<file path="src/rtl/uart_rx_pkg.sv">
// Shared definitions for the memory-mapped UART receiver.
// Contents: register offsets inside the 16-byte window, STATUS bit indices,
// bus responder and receiver FSM state types, and the minimum divisor.
package uart_rx_pkg;

   // Register offsets relative to BASE
   localparam logic [3:0] OFF_DATA   = 4'h0;
   localparam logic [3:0] OFF_STATUS = 4'h4;
   localparam logic [3:0] OFF_DIV    = 4'h8;

   // STATUS bit positions
   localparam int unsigned ST_NOT_EMPTY = 0;
   localparam int unsigned ST_FULL      = 1;
   localparam int unsigned ST_OVERRUN   = 2;
   localparam int unsigned ST_FRAME_ERR = 3;

   // Smallest divisor the receiver can run with (needs DIV/2 >= 2)
   localparam logic [15:0] MIN_DIV = 16'd4;

   typedef enum logic [1:0] {
      B_IDLE,
      B_ACK,
      B_WAIT
   } bus_state_t;

   typedef enum logic [2:0] {
      R_IDLE,
      R_START,
      R_DATA,
      R_STOP,
      R_BREAK
   } rx_state_t;

endpackage

</file>
<file path="src/rtl/uart_rx_fifo.sv">
// Synchronous receive FIFO with an extra wrap bit on each pointer to tell
// full from empty. A pop is applied before a push in the same cycle, so a
// push into a full FIFO that is being popped is accepted.
// Ports:
//   clk, reset  clock, asynchronous active-high reset
//   push, wdata write request and byte (dropped when full and not popping)
//   pop, rdata  read request and head-of-queue byte (ignored when empty)
//   full, empty occupancy flags from the pointer registers
module uart_rx_fifo #(
   parameter int unsigned DEPTH = 4,
   parameter int unsigned WIDTH = 8
) (
   input  logic             clk,
   input  logic             reset,
   input  logic             push,
   input  logic [WIDTH-1:0] wdata,
   input  logic             pop,
   output logic [WIDTH-1:0] rdata,
   output logic             full,
   output logic             empty
);

   localparam int unsigned AW = $clog2(DEPTH);
   localparam logic [AW:0] PTR_ONE = 1;

   logic [AW:0]      wr_q, rd_q;
   logic [WIDTH-1:0] mem_q [DEPTH];
   logic             do_push, do_pop;

   assign empty = (wr_q == rd_q);
   assign full  = (wr_q[AW] != rd_q[AW]) && (wr_q[AW-1:0] == rd_q[AW-1:0]);

   assign do_pop  = pop && !empty;
   assign do_push = push && (!full || do_pop);

   assign rdata = mem_q[rd_q[AW-1:0]];

   always_ff @(posedge clk or posedge reset) begin
      if (reset) begin
         wr_q <= '0;
         rd_q <= '0;
      end else begin
         if (do_push) wr_q <= wr_q + PTR_ONE;
         if (do_pop)  rd_q <= rd_q + PTR_ONE;
      end
   end

   // Storage needs no reset; the pointers define which entries are valid
   always_ff @(posedge clk) begin
      if (do_push) mem_q[wr_q[AW-1:0]] <= wdata;
   end

endmodule

</file>
<file path="src/rtl/uart_rx_periph.sv">
// Memory-mapped 8N1 UART receiver on the request/acknowledge peripheral bus.
// Decodes a 16-byte window at BASE: DATA (pop), STATUS (sticky flags,
// write-1-to-clear) and DIV (clocks per bit).
// Ports:
//   clk, reset       clock, asynchronous active-high reset
//   address, rw_req, rw, write_data, size   bus request (size ignored)
//   read_data, rec   read result and one-cycle acknowledge
//   rin              serial input, idle high
//   rx_irq           high while the receive FIFO holds data
module uart_rx_periph
   import uart_rx_pkg::*;
#(
   parameter logic [31:0] BASE        = 32'h8000_0020,
   parameter int unsigned DEFAULT_DIV = 434,
   parameter int unsigned FIFO_DEPTH  = 4
) (
   input  logic        clk,
   input  logic        reset,
   input  logic [31:0] address,
   input  logic        rw_req,
   input  logic        rw,
   input  logic [31:0] write_data,
   input  logic [1:0]  size,
   output logic [31:0] read_data,
   output logic        rec,
   input  logic        rin,
   output logic        rx_irq
);

   localparam logic [15:0] DIV_RESET = DEFAULT_DIV[15:0];

   // ---------------------------------------------------------------------
   // Address decode
   // ---------------------------------------------------------------------
   logic [31:0] offset_full;
   logic [3:0]  offset;
   logic        hit;

   assign offset_full = address - BASE;
   assign hit         = (offset_full < 32'd16);
   assign offset      = offset_full[3:0];

   logic unused_bits;
   assign unused_bits = ^{size, write_data[31:16]};

   // ---------------------------------------------------------------------
   // Registers and FIFO
   // ---------------------------------------------------------------------
   logic [15:0] div_q;
   logic        overrun_q, frame_err_q;
   logic        fifo_full, fifo_empty, fifo_pop;
   logic [7:0]  fifo_rdata;
   logic [3:0]  status;

   logic        div_we, clr_ovr, clr_ferr, ferr_set, ovr_set;
   logic        push_q, push_d;
   logic [7:0]  shreg_q, shreg_d;

   uart_rx_fifo #(
      .DEPTH (FIFO_DEPTH),
      .WIDTH (8)
   ) u_fifo (
      .clk   (clk),
      .reset (reset),
      .push  (push_q),
      .wdata (shreg_q),
      .pop   (fifo_pop),
      .rdata (fifo_rdata),
      .full  (fifo_full),
      .empty (fifo_empty)
   );

   always_comb begin
      status               = '0;
      status[ST_NOT_EMPTY] = !fifo_empty;
      status[ST_FULL]      = fifo_full;
      status[ST_OVERRUN]   = overrun_q;
      status[ST_FRAME_ERR] = frame_err_q;
   end

   assign rx_irq = !fifo_empty;

   // A push lost to a full FIFO; a same-cycle pop makes room first
   assign ovr_set = push_q && fifo_full && !fifo_pop;

   always_ff @(posedge clk or posedge reset) begin
      if (reset) begin
         div_q       <= DIV_RESET;
         overrun_q   <= 1'b0;
         frame_err_q <= 1'b0;
      end else begin
         if (div_we) begin
            div_q <= (write_data[15:0] < MIN_DIV) ? MIN_DIV : write_data[15:0];
         end
         // A new event outranks a clear landing on the same edge
         if (ovr_set)       overrun_q <= 1'b1;
         else if (clr_ovr)  overrun_q <= 1'b0;
         if (ferr_set)      frame_err_q <= 1'b1;
         else if (clr_ferr) frame_err_q <= 1'b0;
      end
   end

   // ---------------------------------------------------------------------
   // Bus responder FSM
   // ---------------------------------------------------------------------
   bus_state_t bus_q, bus_d;

   always_ff @(posedge clk or posedge reset) begin
      if (reset) bus_q <= B_IDLE;
      else       bus_q <= bus_d;
   end

   always_comb begin
      bus_d     = bus_q;
      rec       = 1'b0;
      read_data = '0;
      fifo_pop  = 1'b0;
      div_we    = 1'b0;
      clr_ovr   = 1'b0;
      clr_ferr  = 1'b0;
      unique case (bus_q)
         B_IDLE: begin
            if (rw_req && hit) bus_d = B_ACK;
         end
         B_ACK: begin
            rec   = 1'b1;
            bus_d = B_WAIT;
            if (rw) begin
               case (offset)
                  OFF_STATUS: begin
                     clr_ovr  = write_data[ST_OVERRUN];
                     clr_ferr = write_data[ST_FRAME_ERR];
                  end
                  OFF_DIV: div_we = 1'b1;
                  default: ;
               endcase
            end else begin
               case (offset)
                  OFF_DATA: begin
                     if (!fifo_empty) begin
                        read_data = {24'b0, fifo_rdata};
                        fifo_pop  = 1'b1;
                     end
                  end
                  OFF_STATUS: read_data = {28'b0, status};
                  OFF_DIV:    read_data = {16'b0, div_q};
                  default: ;
               endcase
            end
         end
         B_WAIT: begin
            // Held request gets no second ack
            if (!rw_req) bus_d = B_IDLE;
         end
         default: bus_d = B_IDLE;
      endcase
   end

   // ---------------------------------------------------------------------
   // Input synchroniser and falling-edge detect
   // ---------------------------------------------------------------------
   logic rin_meta, rin_sync, rin_prev;

   always_ff @(posedge clk or posedge reset) begin
      if (reset) begin
         rin_meta <= 1'b1;
         rin_sync <= 1'b1;
         rin_prev <= 1'b1;
      end else begin
         rin_meta <= rin;
         rin_sync <= rin_meta;
         rin_prev <= rin_sync;
      end
   end

   // ---------------------------------------------------------------------
   // Receiver FSM and baud counter
   // ---------------------------------------------------------------------
   rx_state_t   rx_q, rx_d;
   logic [15:0] cnt_q, cnt_d;
   logic [15:0] div_frame_q, div_frame_d;
   logic [2:0]  bits_q, bits_d;
   logic        tick;

   assign tick = (cnt_q == 16'd0);

   always_ff @(posedge clk or posedge reset) begin
      if (reset) begin
         rx_q        <= R_IDLE;
         cnt_q       <= '0;
         div_frame_q <= DIV_RESET;
         bits_q      <= '0;
         shreg_q     <= '0;
         push_q      <= 1'b0;
      end else begin
         rx_q        <= rx_d;
         cnt_q       <= cnt_d;
         div_frame_q <= div_frame_d;
         bits_q      <= bits_d;
         shreg_q     <= shreg_d;
         push_q      <= push_d;
      end
   end

   always_comb begin
      rx_d        = rx_q;
      cnt_d       = cnt_q;
      div_frame_d = div_frame_q;
      bits_d      = bits_q;
      shreg_d     = shreg_q;
      push_d      = 1'b0;
      ferr_set    = 1'b0;

      // Timed states count down; each case reloads on its own tick
      if (rx_q inside {R_START, R_DATA, R_STOP} && !tick) begin
         cnt_d = cnt_q - 16'd1;
      end

      unique case (rx_q)
         R_IDLE: begin
            if (rin_prev && !rin_sync) begin
               rx_d        = R_START;
               cnt_d       = div_q >> 1;
               div_frame_d = div_q; // divisor frozen for the whole frame
            end
         end
         R_START: begin
            if (tick) begin
               if (!rin_sync) begin
                  rx_d   = R_DATA;
                  cnt_d  = div_frame_q - 16'd1;
                  bits_d = '0;
               end else begin
                  rx_d = R_IDLE;
               end
            end
         end
         R_DATA: begin
            if (tick) begin
               shreg_d = {rin_sync, shreg_q[7:1]};
               bits_d  = bits_q + 3'd1;
               cnt_d   = div_frame_q - 16'd1;
               if (bits_q == 3'd7) rx_d = R_STOP;
            end
         end
         R_STOP: begin
            if (tick) begin
               if (rin_sync) begin
                  push_d = 1'b1;
                  rx_d   = R_IDLE;
               end else begin
                  ferr_set = 1'b1;
                  rx_d     = R_BREAK;
               end
            end
         end
         R_BREAK: begin
            if (rin_sync) rx_d = R_IDLE;
         end
         default: rx_d = R_IDLE;
      endcase
   end

endmodule
</file>
<file path="config.mk">
export PLATFORM = asap7
export DESIGN_NAME = uart_rx_periph
export DESIGN_NICKNAME = d
export VERILOG_FILES = /design/src/rtl/uart_rx_pkg.sv /design/src/rtl/uart_rx_fifo.sv /design/src/rtl/uart_rx_periph.sv
export SDC_FILE = /design/constraint.sdc
export NUM_CORES = 1
export LEC_CHECK = 0
export ABC_AREA = 0
export BUFFER_PORTS_ARGS = -buffer_cell BUFx2_ASAP7_75t_R
export CORE_MARGIN = 1
export CORE_UTILIZATION = 58
export CORNER = TC
export DETAILED_ROUTE_END_ITERATION = 8
export GPL_TIMING_DRIVEN = 1
export PLACE_DENSITY = 0.78
export SYNTH_ARGS = -nofsm -noshare
export SYNTH_HDL_FRONTEND = slang
export SYNTH_SLANG_ARGS = --single-unit
</file>
<file path="constraint.sdc">
# times in ps, capacitances in fF
create_clock -name clk -period 520 [get_ports clk]
set_input_delay 104 -clock clk [delete_from_list [all_inputs] [get_ports clk]]
set_output_delay 104 -clock clk [all_outputs]
set_load 1 [all_outputs]
</file>
==> results of run 1 <==
## final cells by class
cell class	instances	area [µm²]
Timing Repair Buffer	76	5.69
Tie cell	92	4.02
Multi-Input combinational cell	412	44.9
Clock inverter	5	0.423
Fill cell	760	50.0
Tap cell	90	2.62
Clock buffer	11	1.56
Sequential cell	108	38.1
Inverter	51	2.25
## routing by layer
layer	part of all wire [%]	GRT usage (%)	vias to the layer above
M1	-	-	2309
M2	37	23.5	3449
M3	50	20.5	383
M4	10	3.03	44
M5	2.6	3.06	0
M6	0	0	0
M7	0	0	-
## layout by cell type, fill, tap and decap left out, types with 5 or more instances in the layout
cell type | synthesis | routed
OAI22x1 | 19 | 19
AND5x1 | 6 | 6
AO21x1 | 24 | 24
NAND2x1 | 51 | 51
AND4x1 | 16 | 16
OAI21x1 | 8 | 8
AND3x1 | 37 | 37
OR4x1 | 12 | 12
OR3x1 | 13 | 13
DFFHQNx1 | 32 | 32
AOI21x1 | 51 | 51
TIEHIx1 | 1 | 76
OA211x2 | 17 | 17
BUFx4 | 0 | 9
NOR2x1 | 21 | 21
AND2x2 | 35 | 35
XNOR2x2 | 18 | 18
INVx1 | 51 | 50
OA21x2 | 42 | 42
BUFx3 | 4 | 5
BUFx2 | 42 | 70
DFFASRHQNx1 | 76 | 76
XOR2x2 | 14 | 14
TIELOx1 | 1 | 16
## sequential cells by signal, indices dropped and copies added (netlist names), 2 cells and up
register,flops
bits_q,3
cnt_q,16
div_frame_q,16
u_fifo.mem_q,32
u_fifo.rd_q,3
div_q,16
u_fifo.wr_q,3
rx_q,3
shreg_q,8
bus_q,2
## path summary, 6_finish.rpt
kind | start | endpoint | slack, ps | cells after the start
worst max-delay path | u_fifo.rd_q[0]$_DFFE_PP0P_ | read_data[4] | 40 | 5
worst min-delay path | rin | rin_meta$_DFF_PP1_ | 34 | 1
worst max register to register | cnt_q[8]$_DFF_PP0_ | cnt_q[7]$_DFF_PP0_ | 103 | 5
worst min register to register | rin_meta$_DFF_PP1_ | rin_sync$_DFF_PP1_ | 46 | 1
max in group asynchronous | reset | div_frame_q[5]$_DFFE_PP1P_ | 326 | 3
min in group asynchronous | reset | cnt_q[15]$_DFF_PP0_ | 71 | 2
## through the flow
| step | setup slack (ps) | util (%) | hold slack (ps) |
|---|---|---|---|
| 2_1_floorplan | 105 | - | 46.6 |
| 3_3_place_gp | 113 | 65.2 | 48.8 |
| 3_5_place_dp | 112 | 65.2 | 48.1 |
| 4_1_cts | 41.2 | 66.6 | 31.2 |
| 5_1_grt | 26.0 | 66.6 | 28.2 |
| 6_report | 39.9 | 66.6 | 33.6 |
## power breakdown
group / switching (µW) / internal [µW]
combinational: 78.4 / 74.6
sequential: 31.1 / 248
clock: 84.7 / 63.1
## logic make-up after synthesis
| kind of cell | after synthesis | synth area share (%) |
|---|---|---|
| xor gates and xnor gates | 32 | 5.77 |
| DFF | 108 | 42.9 |
| AOI/OAI and AO/OA | 172 | 22.1 |
| other | 2 | 0.0983 |
| buffers and inverters | 99 | 6.63 |
| and+or+nand+nor | 208 | 22.6 |
## worst max-delay path: cells and delay by family, from the launching register on
family,cells,cell delay (ps)
XOR/XNOR,1,55
AO/OA/AOI/OAI,1,30
buffers and inverters,1,26
AND/OR/NAND/NOR,2,83
flip-flops,1,109
## cells in the mapped netlist, types with 14 or more instances
library cell	n	area, µm²
NAND2x1	51	4.46
AND3x1	37	3.24
OA211x2	17	1.98
BUFx2	42	3.06
OA21x2	42	4.29
XNOR2x2	18	2.89
DFFHQNx1	32	9.33
AND4x1	16	1.63
XOR2x2	14	2.25
DFFASRHQNx1	76	28.8
OAI22x1	19	2.77
AND2x2	35	3.06
NOR2x1	21	1.84
INVx1	51	2.23
AOI21x1	51	5.95
AO21x1	24	2.10
==> impl_metrics.py, run 1 <==
metrics = {
    "run_status": {
        "status": "completed",
    },
    "critical_path": {
        "path_class": "flop to primary output",
        "startpoint_type": "flop",
        "critPathMaxFanout": 15,
        "path_cells": "XNOR2x2, AND3x1, OR3x1, OAI22x1, BUFx2",
        "end_kind": "primary output",
        "required_ps": 416,
        "cpPeakStageDelay_ps": 109,
        "arrival_ps": 376,
        "slowest_stage": "DFFASRHQNx1",
    },
    "clock_network": {
        "cts_setup_buffers": 0,
        "cts.clk_slew.worst_paths_ps": 31,
        "cts_resized": 0,
        "root_buffer": "BUFx4",
        "cts_tree": "built",
        "clk_latency_ps": 68,
        "clock-sinks": 108,
        "cts_hold_buf": 0,
        "numCtsBuffers": 9,
        "cts_buffer_depth": 2,
        "cts_max_level": 3,
    },
    "global_route": {
        "grt_first_pass_wirelength_mm": 2.77,
        "grt_max_degree": 37,
        "grt_overflow": 0,
        "grt_use_total_pct": 10.2,
        "first_global_vias": 5713,
    },
    "drt": {
        "drt_iter0_markers": 176,
        "vias_per_cell": 7.32,
        "post_drt_wl_per_cell_um": 2.03,
        "vias": 6185,
        "totalWireLength_mm": 1.72,
        "wl_m2_um": 635,
        "wl_m3_um": 865,
        "dr_wl_m4_um": 174,
        "postRouteAntennaNets": 0,
        "firstDrtPassIters": 4,
        "remaining_drc_errors": 0,
    },
    "timing": {
        "tns_ps": 0,
        "clock_skew_ps": 5.05,
        "worst_pin_slew_ps": 196,
        "clock.fmax_mhz": 2080,
        "period_share_pct": 92.3,
        "finalCriticalPeriod_ps": 480,
        "final_hold_viol_count": 0,
        "slew_headroom_pct": 38.8,
        "final_max_slew_viol_count": 0,
        "setup_viol_count_final": 0,
        "rsz0062_at_grt": "no",
    },
    "placement": {
        "place_congestion": 0.571,
        "port_buffers": 70,
        "dp_cells": 829,
        "dp_hpwl_mm": 1.30,
        "postPlaceCellArea_um2": 97.6,
    },
    "layout": {
        "postLayoutCellArea_um2": 99.6,
        "syn_to_final_growth_pct": 11.9,
        "stdcell_count": 845,
        "drive_gt1_share_pct": 30.9,
        "nNetsFinal": 821,
        "n_antenna_cell": 0,
    },
    "floorplanning": {
        "io_pins": 105,
        "die_w_um": 14.4,
        "dieHeight_um": 14.4,
        "num_rows": 45,
        "initial_core_util_pct": 59.5,
        "core-area_um2": 150,
        "dieArea_um2": 207,
    },
    "power": {
        "p_leak_uw": 0.0839,
        "power_uw": 580,
        "vdd.ir_drop.worst_uv": 2070,
        "power_density_mw_per_mm2": 5820,
    },
    "synth": {
        "synthFlopType": "DFFASRHQNx1",
        "synth_area_um2": 89.0,
        "synthArstFlopShare_pct": 70.4,
        "ys_types": 38,
        "avgSynthCellArea_um2": 0.143,
        "syn_inst": 621,
        "synth_seq_cells": 108,
        "synth_warnings": 1,
        "yosysSeqAreaShare_pct": 42.9,
    },
    "hold_path": {
        "hp-class": "input pin to flop",
    },
    "job": {
        "maxCapViolations": 0,
    },
}
Power figures use the tool's default switching activity.
==> inputs of run 2 (changes only) <==
--- a/config.mk
+++ b/config.mk
@@ -6,7 +6,7 @@
 export NUM_CORES = 1
 export LEC_CHECK = 0
 export ABC_AREA = 0
-export BUFFER_PORTS_ARGS = -buffer_cell BUFx2_ASAP7_75t_R
+export BUFFER_PORTS_ARGS = -buffer_cell BUFx3_ASAP7_75t_R
 export CORE_MARGIN = 1
 export CORE_UTILIZATION = 58
 export CORNER = TC
==> run 2 against run 1 <==
- worst setup slack got worse by 3.7 ps
- sequential share of layout area fell by 0.50 points
- flip-flop and latch count did not move
- worst hold slack got worse by 4.5 ps
- non-clock buffer count did not move
- die area did not move
- critical path depth did not move
- wire length fell by 3.4%
- sequential power barely moved
- total power fell by 2.6%
- via count fell by 2.8%
- register-to-register slack got worse by 6 ps
==> impl_metrics.py, run 2 (synthesis results as in run 1) <==
metrics = {
    "clock_network": {
        "numCtsBuffers": 9,
        "cts_resized": 0,
        "cts_max_level": 3,
        "cts_tree": "built",
        "cts_buffer_depth": 2,
        "clock-sinks": 108,
        "cts_hold_buf": 0,
        "clk_latency_ps": 70,
        "cts.clk_slew.worst_paths_ps": 34,
        "cts_setup_buffers": 0,
        "root_buffer": "BUFx4",
    },
    "placement": {
        "postPlaceCellArea_um2": 98.6,
        "place_congestion": 0.575,
        "dp_hpwl_mm": 1.26,
        "port_buffers": 70,
        "dp_cells": 829,
        "dp_slack_ps": 110,
    },
    "critical_path": {
        "path_class": "flop to primary output",
        "end_kind": "primary output",
        "required_ps": 416,
        "r2r_cells": 5,
        "arrival_ps": 380,
        "critPathMaxFanout": 15,
        "startpoint_type": "flop",
    },
    "floorplanning": {
        "core-area_um2": 150,
        "dieHeight_um": 14.4,
        "dieArea_um2": 207,
        "initial_core_util_pct": 59.5,
        "die_w_um": 14.4,
        "num_rows": 45,
        "io_pins": 105,
    },
    "drt": {
        "drt_iter0_markers": 138,
        "remaining_drc_errors": 0,
        "vias_per_cell": 7.11,
        "postRouteAntennaNets": 0,
        "totalWireLength_mm": 1.66,
        "post_drt_wl_per_cell_um": 1.96,
        "firstDrtPassIters": 4,
        "vias": 6010,
    },
    "timing": {
        "period_share_pct": 93.0,
        "clock.fmax_mhz": 2070,
        "final_max_slew_viol_count": 0,
        "setup_viol_count_final": 0,
        "finalCriticalPeriod_ps": 484,
        "rsz0062_at_grt": "no",
        "final_hold_viol_count": 0,
        "slew_headroom_pct": 39.8,
        "clock_skew_ps": 6.58,
        "worst_pin_slew_ps": 193,
        "layout_setup_ws_ps": 36.2,
        "tns_ps": 0,
    },
    "layout": {
        "largest_register_ff_count": 32,
        "n_antenna_cell": 0,
        "layout_common_cells": "DFFASRHQNx1 (76), TIEHIx1 (76), BUFx3 (75)",
        "n_fill_cell": 799,
        "nNetsFinal": 821,
        "stdcell_count": 845,
        "final_util_pct": 67.4,
        "postLayoutCellArea_um2": 101,
        "drive_gt1_share_pct": 30.9,
        "syn_to_final_growth_pct": 13.4,
    },
    "global_route": {
        "first_global_vias": 5719,
        "grt_overflow": 0,
        "grt_max_degree": 33,
        "grt_first_pass_wirelength_mm": 2.73,
        "grt_use_total_pct": 10.0,
    },
    "job": {
        "maxCapViolations": 0,
    },
    "power": {
        "vdd.ir_drop.worst_uv": 1850,
        "power_density_mw_per_mm2": 5590,
        "p_leak_uw": 0.0862,
    },
    "hold_path": {
        "min_path_cells": 1,
        "hp-class": "input pin to flop",
    },
    "run_status": {
        "status": "completed",
    },
}
run 2: cell types whose count changed in the layout (fill, tap and decap cells not counted), sizes merged:
cell / delta
INV: -1
BUF: -2
CKINVDC: +3
run 2: path summary, 6_finish.rpt:
check / startpoint / slack [ps] / end
worst max-delay path: u_fifo.rd_q[0]$_DFFE_PP0P_ / 36 / read_data[5]
worst min-delay path: rin / 29 / rin_meta$_DFF_PP1_
worst max register to register: cnt_q[4]$_DFF_PP0_ / 96 / cnt_q[7]$_DFF_PP0_
worst min register to register: rin_meta$_DFF_PP1_ / 47 / rin_sync$_DFF_PP1_
max in group asynchronous: reset / 340 / div_frame_q[8]$_DFFE_PP1P_
min in group asynchronous: reset / 51 / shreg_q[3]$_DFFE_PP0P_
run 2: power by group:
part | internal (µW) | switching, µW | total, µW
combinational | 76.9 | 77.9 | 155
sequential | 248 | 31.2 | 279
clock | 40.5 | 90.4 | 131
total | 365 | 199 | 564
run 2: stage by stage:
stage | power, µW | hold WS [ps]
final | 564 | 29.1
after floorplan | 419 | 46.6
after global placement | 437 | 48.3
after CTS | 565 | 27.7
after detailed placement | 440 | 48.3
after global routing | 582 | 23.4
run 2: layer usage:
| layer | wire, µm | track usage (%) | share of wire [%] | vias to the layer above |
|---|---|---|---|---|
| M1 | - | - | - | 2309 |
| M2 | 624 | 23.3 | 38 | 3306 |
| M3 | 822 | 19.7 | 50 | 353 |
| M4 | 174 | 3.39 | 10 | 42 |
| M5 | 39 | 2.65 | 2.3 | 0 |
| M6 | 0 | 0 | 0 | 0 |
| M7 | 0 | 0 | 0 | - |
run 2: cell type report:
cell class	count	area (µm²)	area share (%)
tie cells	92	4.02	3.99
inverters	51	2.25	2.23
flip-flops and latches	108	38.1	37.8
clock buffers	9	0.919	0.910
repair buffers	76	6.71	6.65
well taps	90	2.62	2.60
multi-input cells	412	44.9	44.5
clock inverters	7	1.36	1.34
run 2: critical path, stage by stage (launching register included):
cell and delay, ps:
DFFASRHQNx1 113, XNOR2x2 56, AND3x1 24, OR3x1 58, OAI22x1 31, BUFx3 25
==> inputs of run 3 (changes only) <==
--- a/config.mk
+++ b/config.mk
@@ -13,6 +13,7 @@
 export DETAILED_ROUTE_END_ITERATION = 8
 export GPL_TIMING_DRIVEN = 1
 export PLACE_DENSITY = 0.78
+export RECOVER_POWER = 50
 export SYNTH_ARGS = -nofsm -noshare
 export SYNTH_HDL_FRONTEND = slang
 export SYNTH_SLANG_ARGS = --single-unit
==> run 3 against run 2 <==
- global-route usage stayed put
- via count grew 0.25%
- core utilization decreased by 0.22 points
- highest routed layer unchanged
- critical path depth did not move
- flip-flop and latch count is the same
- final cell count did not move
- combinational power hardly changed
- sequential power is essentially flat
- die area stayed put
- worst hold slack gained 2.0 ps
==> impl_metrics.py, run 3 (synthesis results as in run 1) <==
metrics = {
    "critical_path": {
        "critPathMaxFanout": 23,
        "arrival_ps": 548,
        "rr_startpoint": "cnt_q[8]$_DFF_PP0_",
        "end_kind": "flop",
        "rrSetupSlack_ps": 36,
        "startpoint_type": "flop",
        "cp-startpoint": "cnt_q[8]$_DFF_PP0_",
        "path_class": "flop to flop",
        "r2r_cells": 5,
        "required_ps": 584,
        "reg2reg_to": "cnt_q[7]$_DFF_PP0_",
    },
    "drt": {
        "totalWireLength_mm": 1.67,
        "wl_m2_um": 630,
        "vias": 6025,
        "firstDrtPassIters": 4,
        "post_drt_wl_per_cell_um": 1.98,
        "remaining_drc_errors": 0,
        "dr_wl_m4_um": 172,
        "wl_m3_um": 825,
        "drt_iter0_markers": 136,
        "postRouteAntennaNets": 0,
        "vias_per_cell": 7.13,
    },
    "hold_path": {
        "min_path_cells": 1,
        "hp-class": "input pin to flop",
        "hold_path_end": "rin_meta$_DFF_PP1_",
        "holdCritStartpoint": "rin",
    },
    "layout": {
        "final_util_pct": 67.2,
        "n_antenna_cell": 0,
        "regArea_um2": 38.1,
        "largest_register_ff_count": 32,
        "syn_to_final_growth_pct": 13.0,
        "layout_common_cells": "DFFASRHQNx1 (76), TIEHIx1 (76), BUFx3 (71)",
        "stdcell_count": 845,
        "drive_gt1_share_pct": 30.5,
        "n_fill_cell": 805,
        "multi_input_area_um2": 44.7,
        "nNetsFinal": 821,
    },
    "placement": {
        "port_buffers": 70,
        "place_congestion": 0.575,
        "dp_hpwl_mm": 1.26,
        "dp_cells": 829,
    },
    "floorplanning": {
        "dieHeight_um": 14.4,
        "num_rows": 45,
        "io_pins": 105,
        "die_w_um": 14.4,
        "dieArea_um2": 207,
        "initial_core_util_pct": 59.5,
        "core-area_um2": 150,
    },
    "timing": {
        "worst_pin_slew_ps": 216,
        "final_hold_viol_count": 0,
        "tns_ps": 0,
        "slew_headroom_pct": 32.6,
        "final_max_slew_viol_count": 0,
        "setup_viol_count_final": 0,
        "finalCriticalPeriod_ps": 484,
        "period_share_pct": 93.1,
        "rsz0062_at_grt": "no",
        "clock.fmax_mhz": 2070,
        "clock_skew_ps": 6.37,
    },
    "global_route": {
        "first_global_vias": 5719,
        "grt_use_total_pct": 10.0,
        "grt_overflow": 0,
        "grt_first_pass_wirelength_mm": 2.73,
        "grt_max_degree": 33,
    },
    "power": {
        "power_density_mw_per_mm2": 5600,
        "vdd.ir_drop.worst_uv": 1840,
        "p_leak_uw": 0.0858,
    },
    "clock_network": {
        "root_buffer": "BUFx4",
        "clock-sinks": 108,
        "cts.clk_slew.worst_paths_ps": 32,
        "cts_hold_buf": 0,
        "numCtsBuffers": 9,
        "clk_latency_ps": 70,
        "cts_tree": "built",
        "cts_resized": 0,
        "cts_buffer_depth": 2,
        "cts_setup_buffers": 0,
        "cts_max_level": 3,
    },
    "job": {
        "maxCapViolations": 0,
    },
    "run_status": {
        "status": "completed",
    },
}
==> run 3: cell types whose count changed in the layout (fill, tap and decap cells not counted) <==
cell | previous run | this run
BUFx2 | 0 | 5
BUFx3 | 75 | 71
AND4x1 | 16 | 17
AND4x2 | 1 | 0
AND5x1 | 6 | 7
AND5x2 | 4 | 3
BUFx6f | 1 | 0
INVx1 | 50 | 51
INVx2 | 1 | 0
==> run 3: stage by stage <==
step                      cell area, µm²  setup WS [ps]  hold WS, ps  power [µW]
after floorplan                     92.9            105         46.6         419
after global placement              98.6            116         48.3         437
after detailed placement            98.6            110         48.3         440
after CTS                            101           39.1         27.7         565
after global routing                 101           22.8         25.1         581
final                                101           35.8         31.1         563
==> run 3: layer usage <==
layer | global-route usage, % | part of all wire, % | vias to the layer above
M7 | 0 | 0 | -
M5 | 2.65 | 2.4 | 0
M3 | 19.7 | 49 | 362
M4 | 3.39 | 10 | 46
M6 | 0 | 0 | 0
M1 | - | - | 2309
M2 | 23.3 | 38 | 3308
==> run 3: worst max-delay path by stage <==
stage	end	depth (start not counted)
2_1_floorplan	div_frame_q[1]$_DFFE_PP1P_	1
3_3_place_gp	cnt_q[7]$_DFF_PP0_	5
3_5_place_dp	cnt_q[7]$_DFF_PP0_	5
5_1_grt	cnt_q[7]$_DFF_PP0_	5
4_1_cts	read_data[4]	5
6_report	cnt_q[7]$_DFF_PP0_	5
==> run 3: final cells by class <==
cell class | instances | area share, %
Timing Repair Buffer | 76 | 6.54
Clock inverter | 7 | 1.35
Tie cell | 92 | 4.00
Tap cell | 90 | 2.61
Clock buffer | 9 | 0.913
Multi-Input combinational cell | 412 | 44.4
Sequential cell | 108 | 37.9
Inverter | 51 | 2.22
==> run 3: report_power, final <==
part | internal [µW] | switching [µW] | total (µW)
registers | 248 | 30.3 | 278
logic | 76.4 | 77.7 | 154
clock network | 40.5 | 90.3 | 131
total | 364 | 198 | 563
==> run 3: worst max-delay path, cell delays in order, from the launching register on <==
cell         delay [ps]
DFFASRHQNx1          82
AND5x1               55
AND4x1              103
OAI21x1             113
OA211x2              81
AO221x1              32
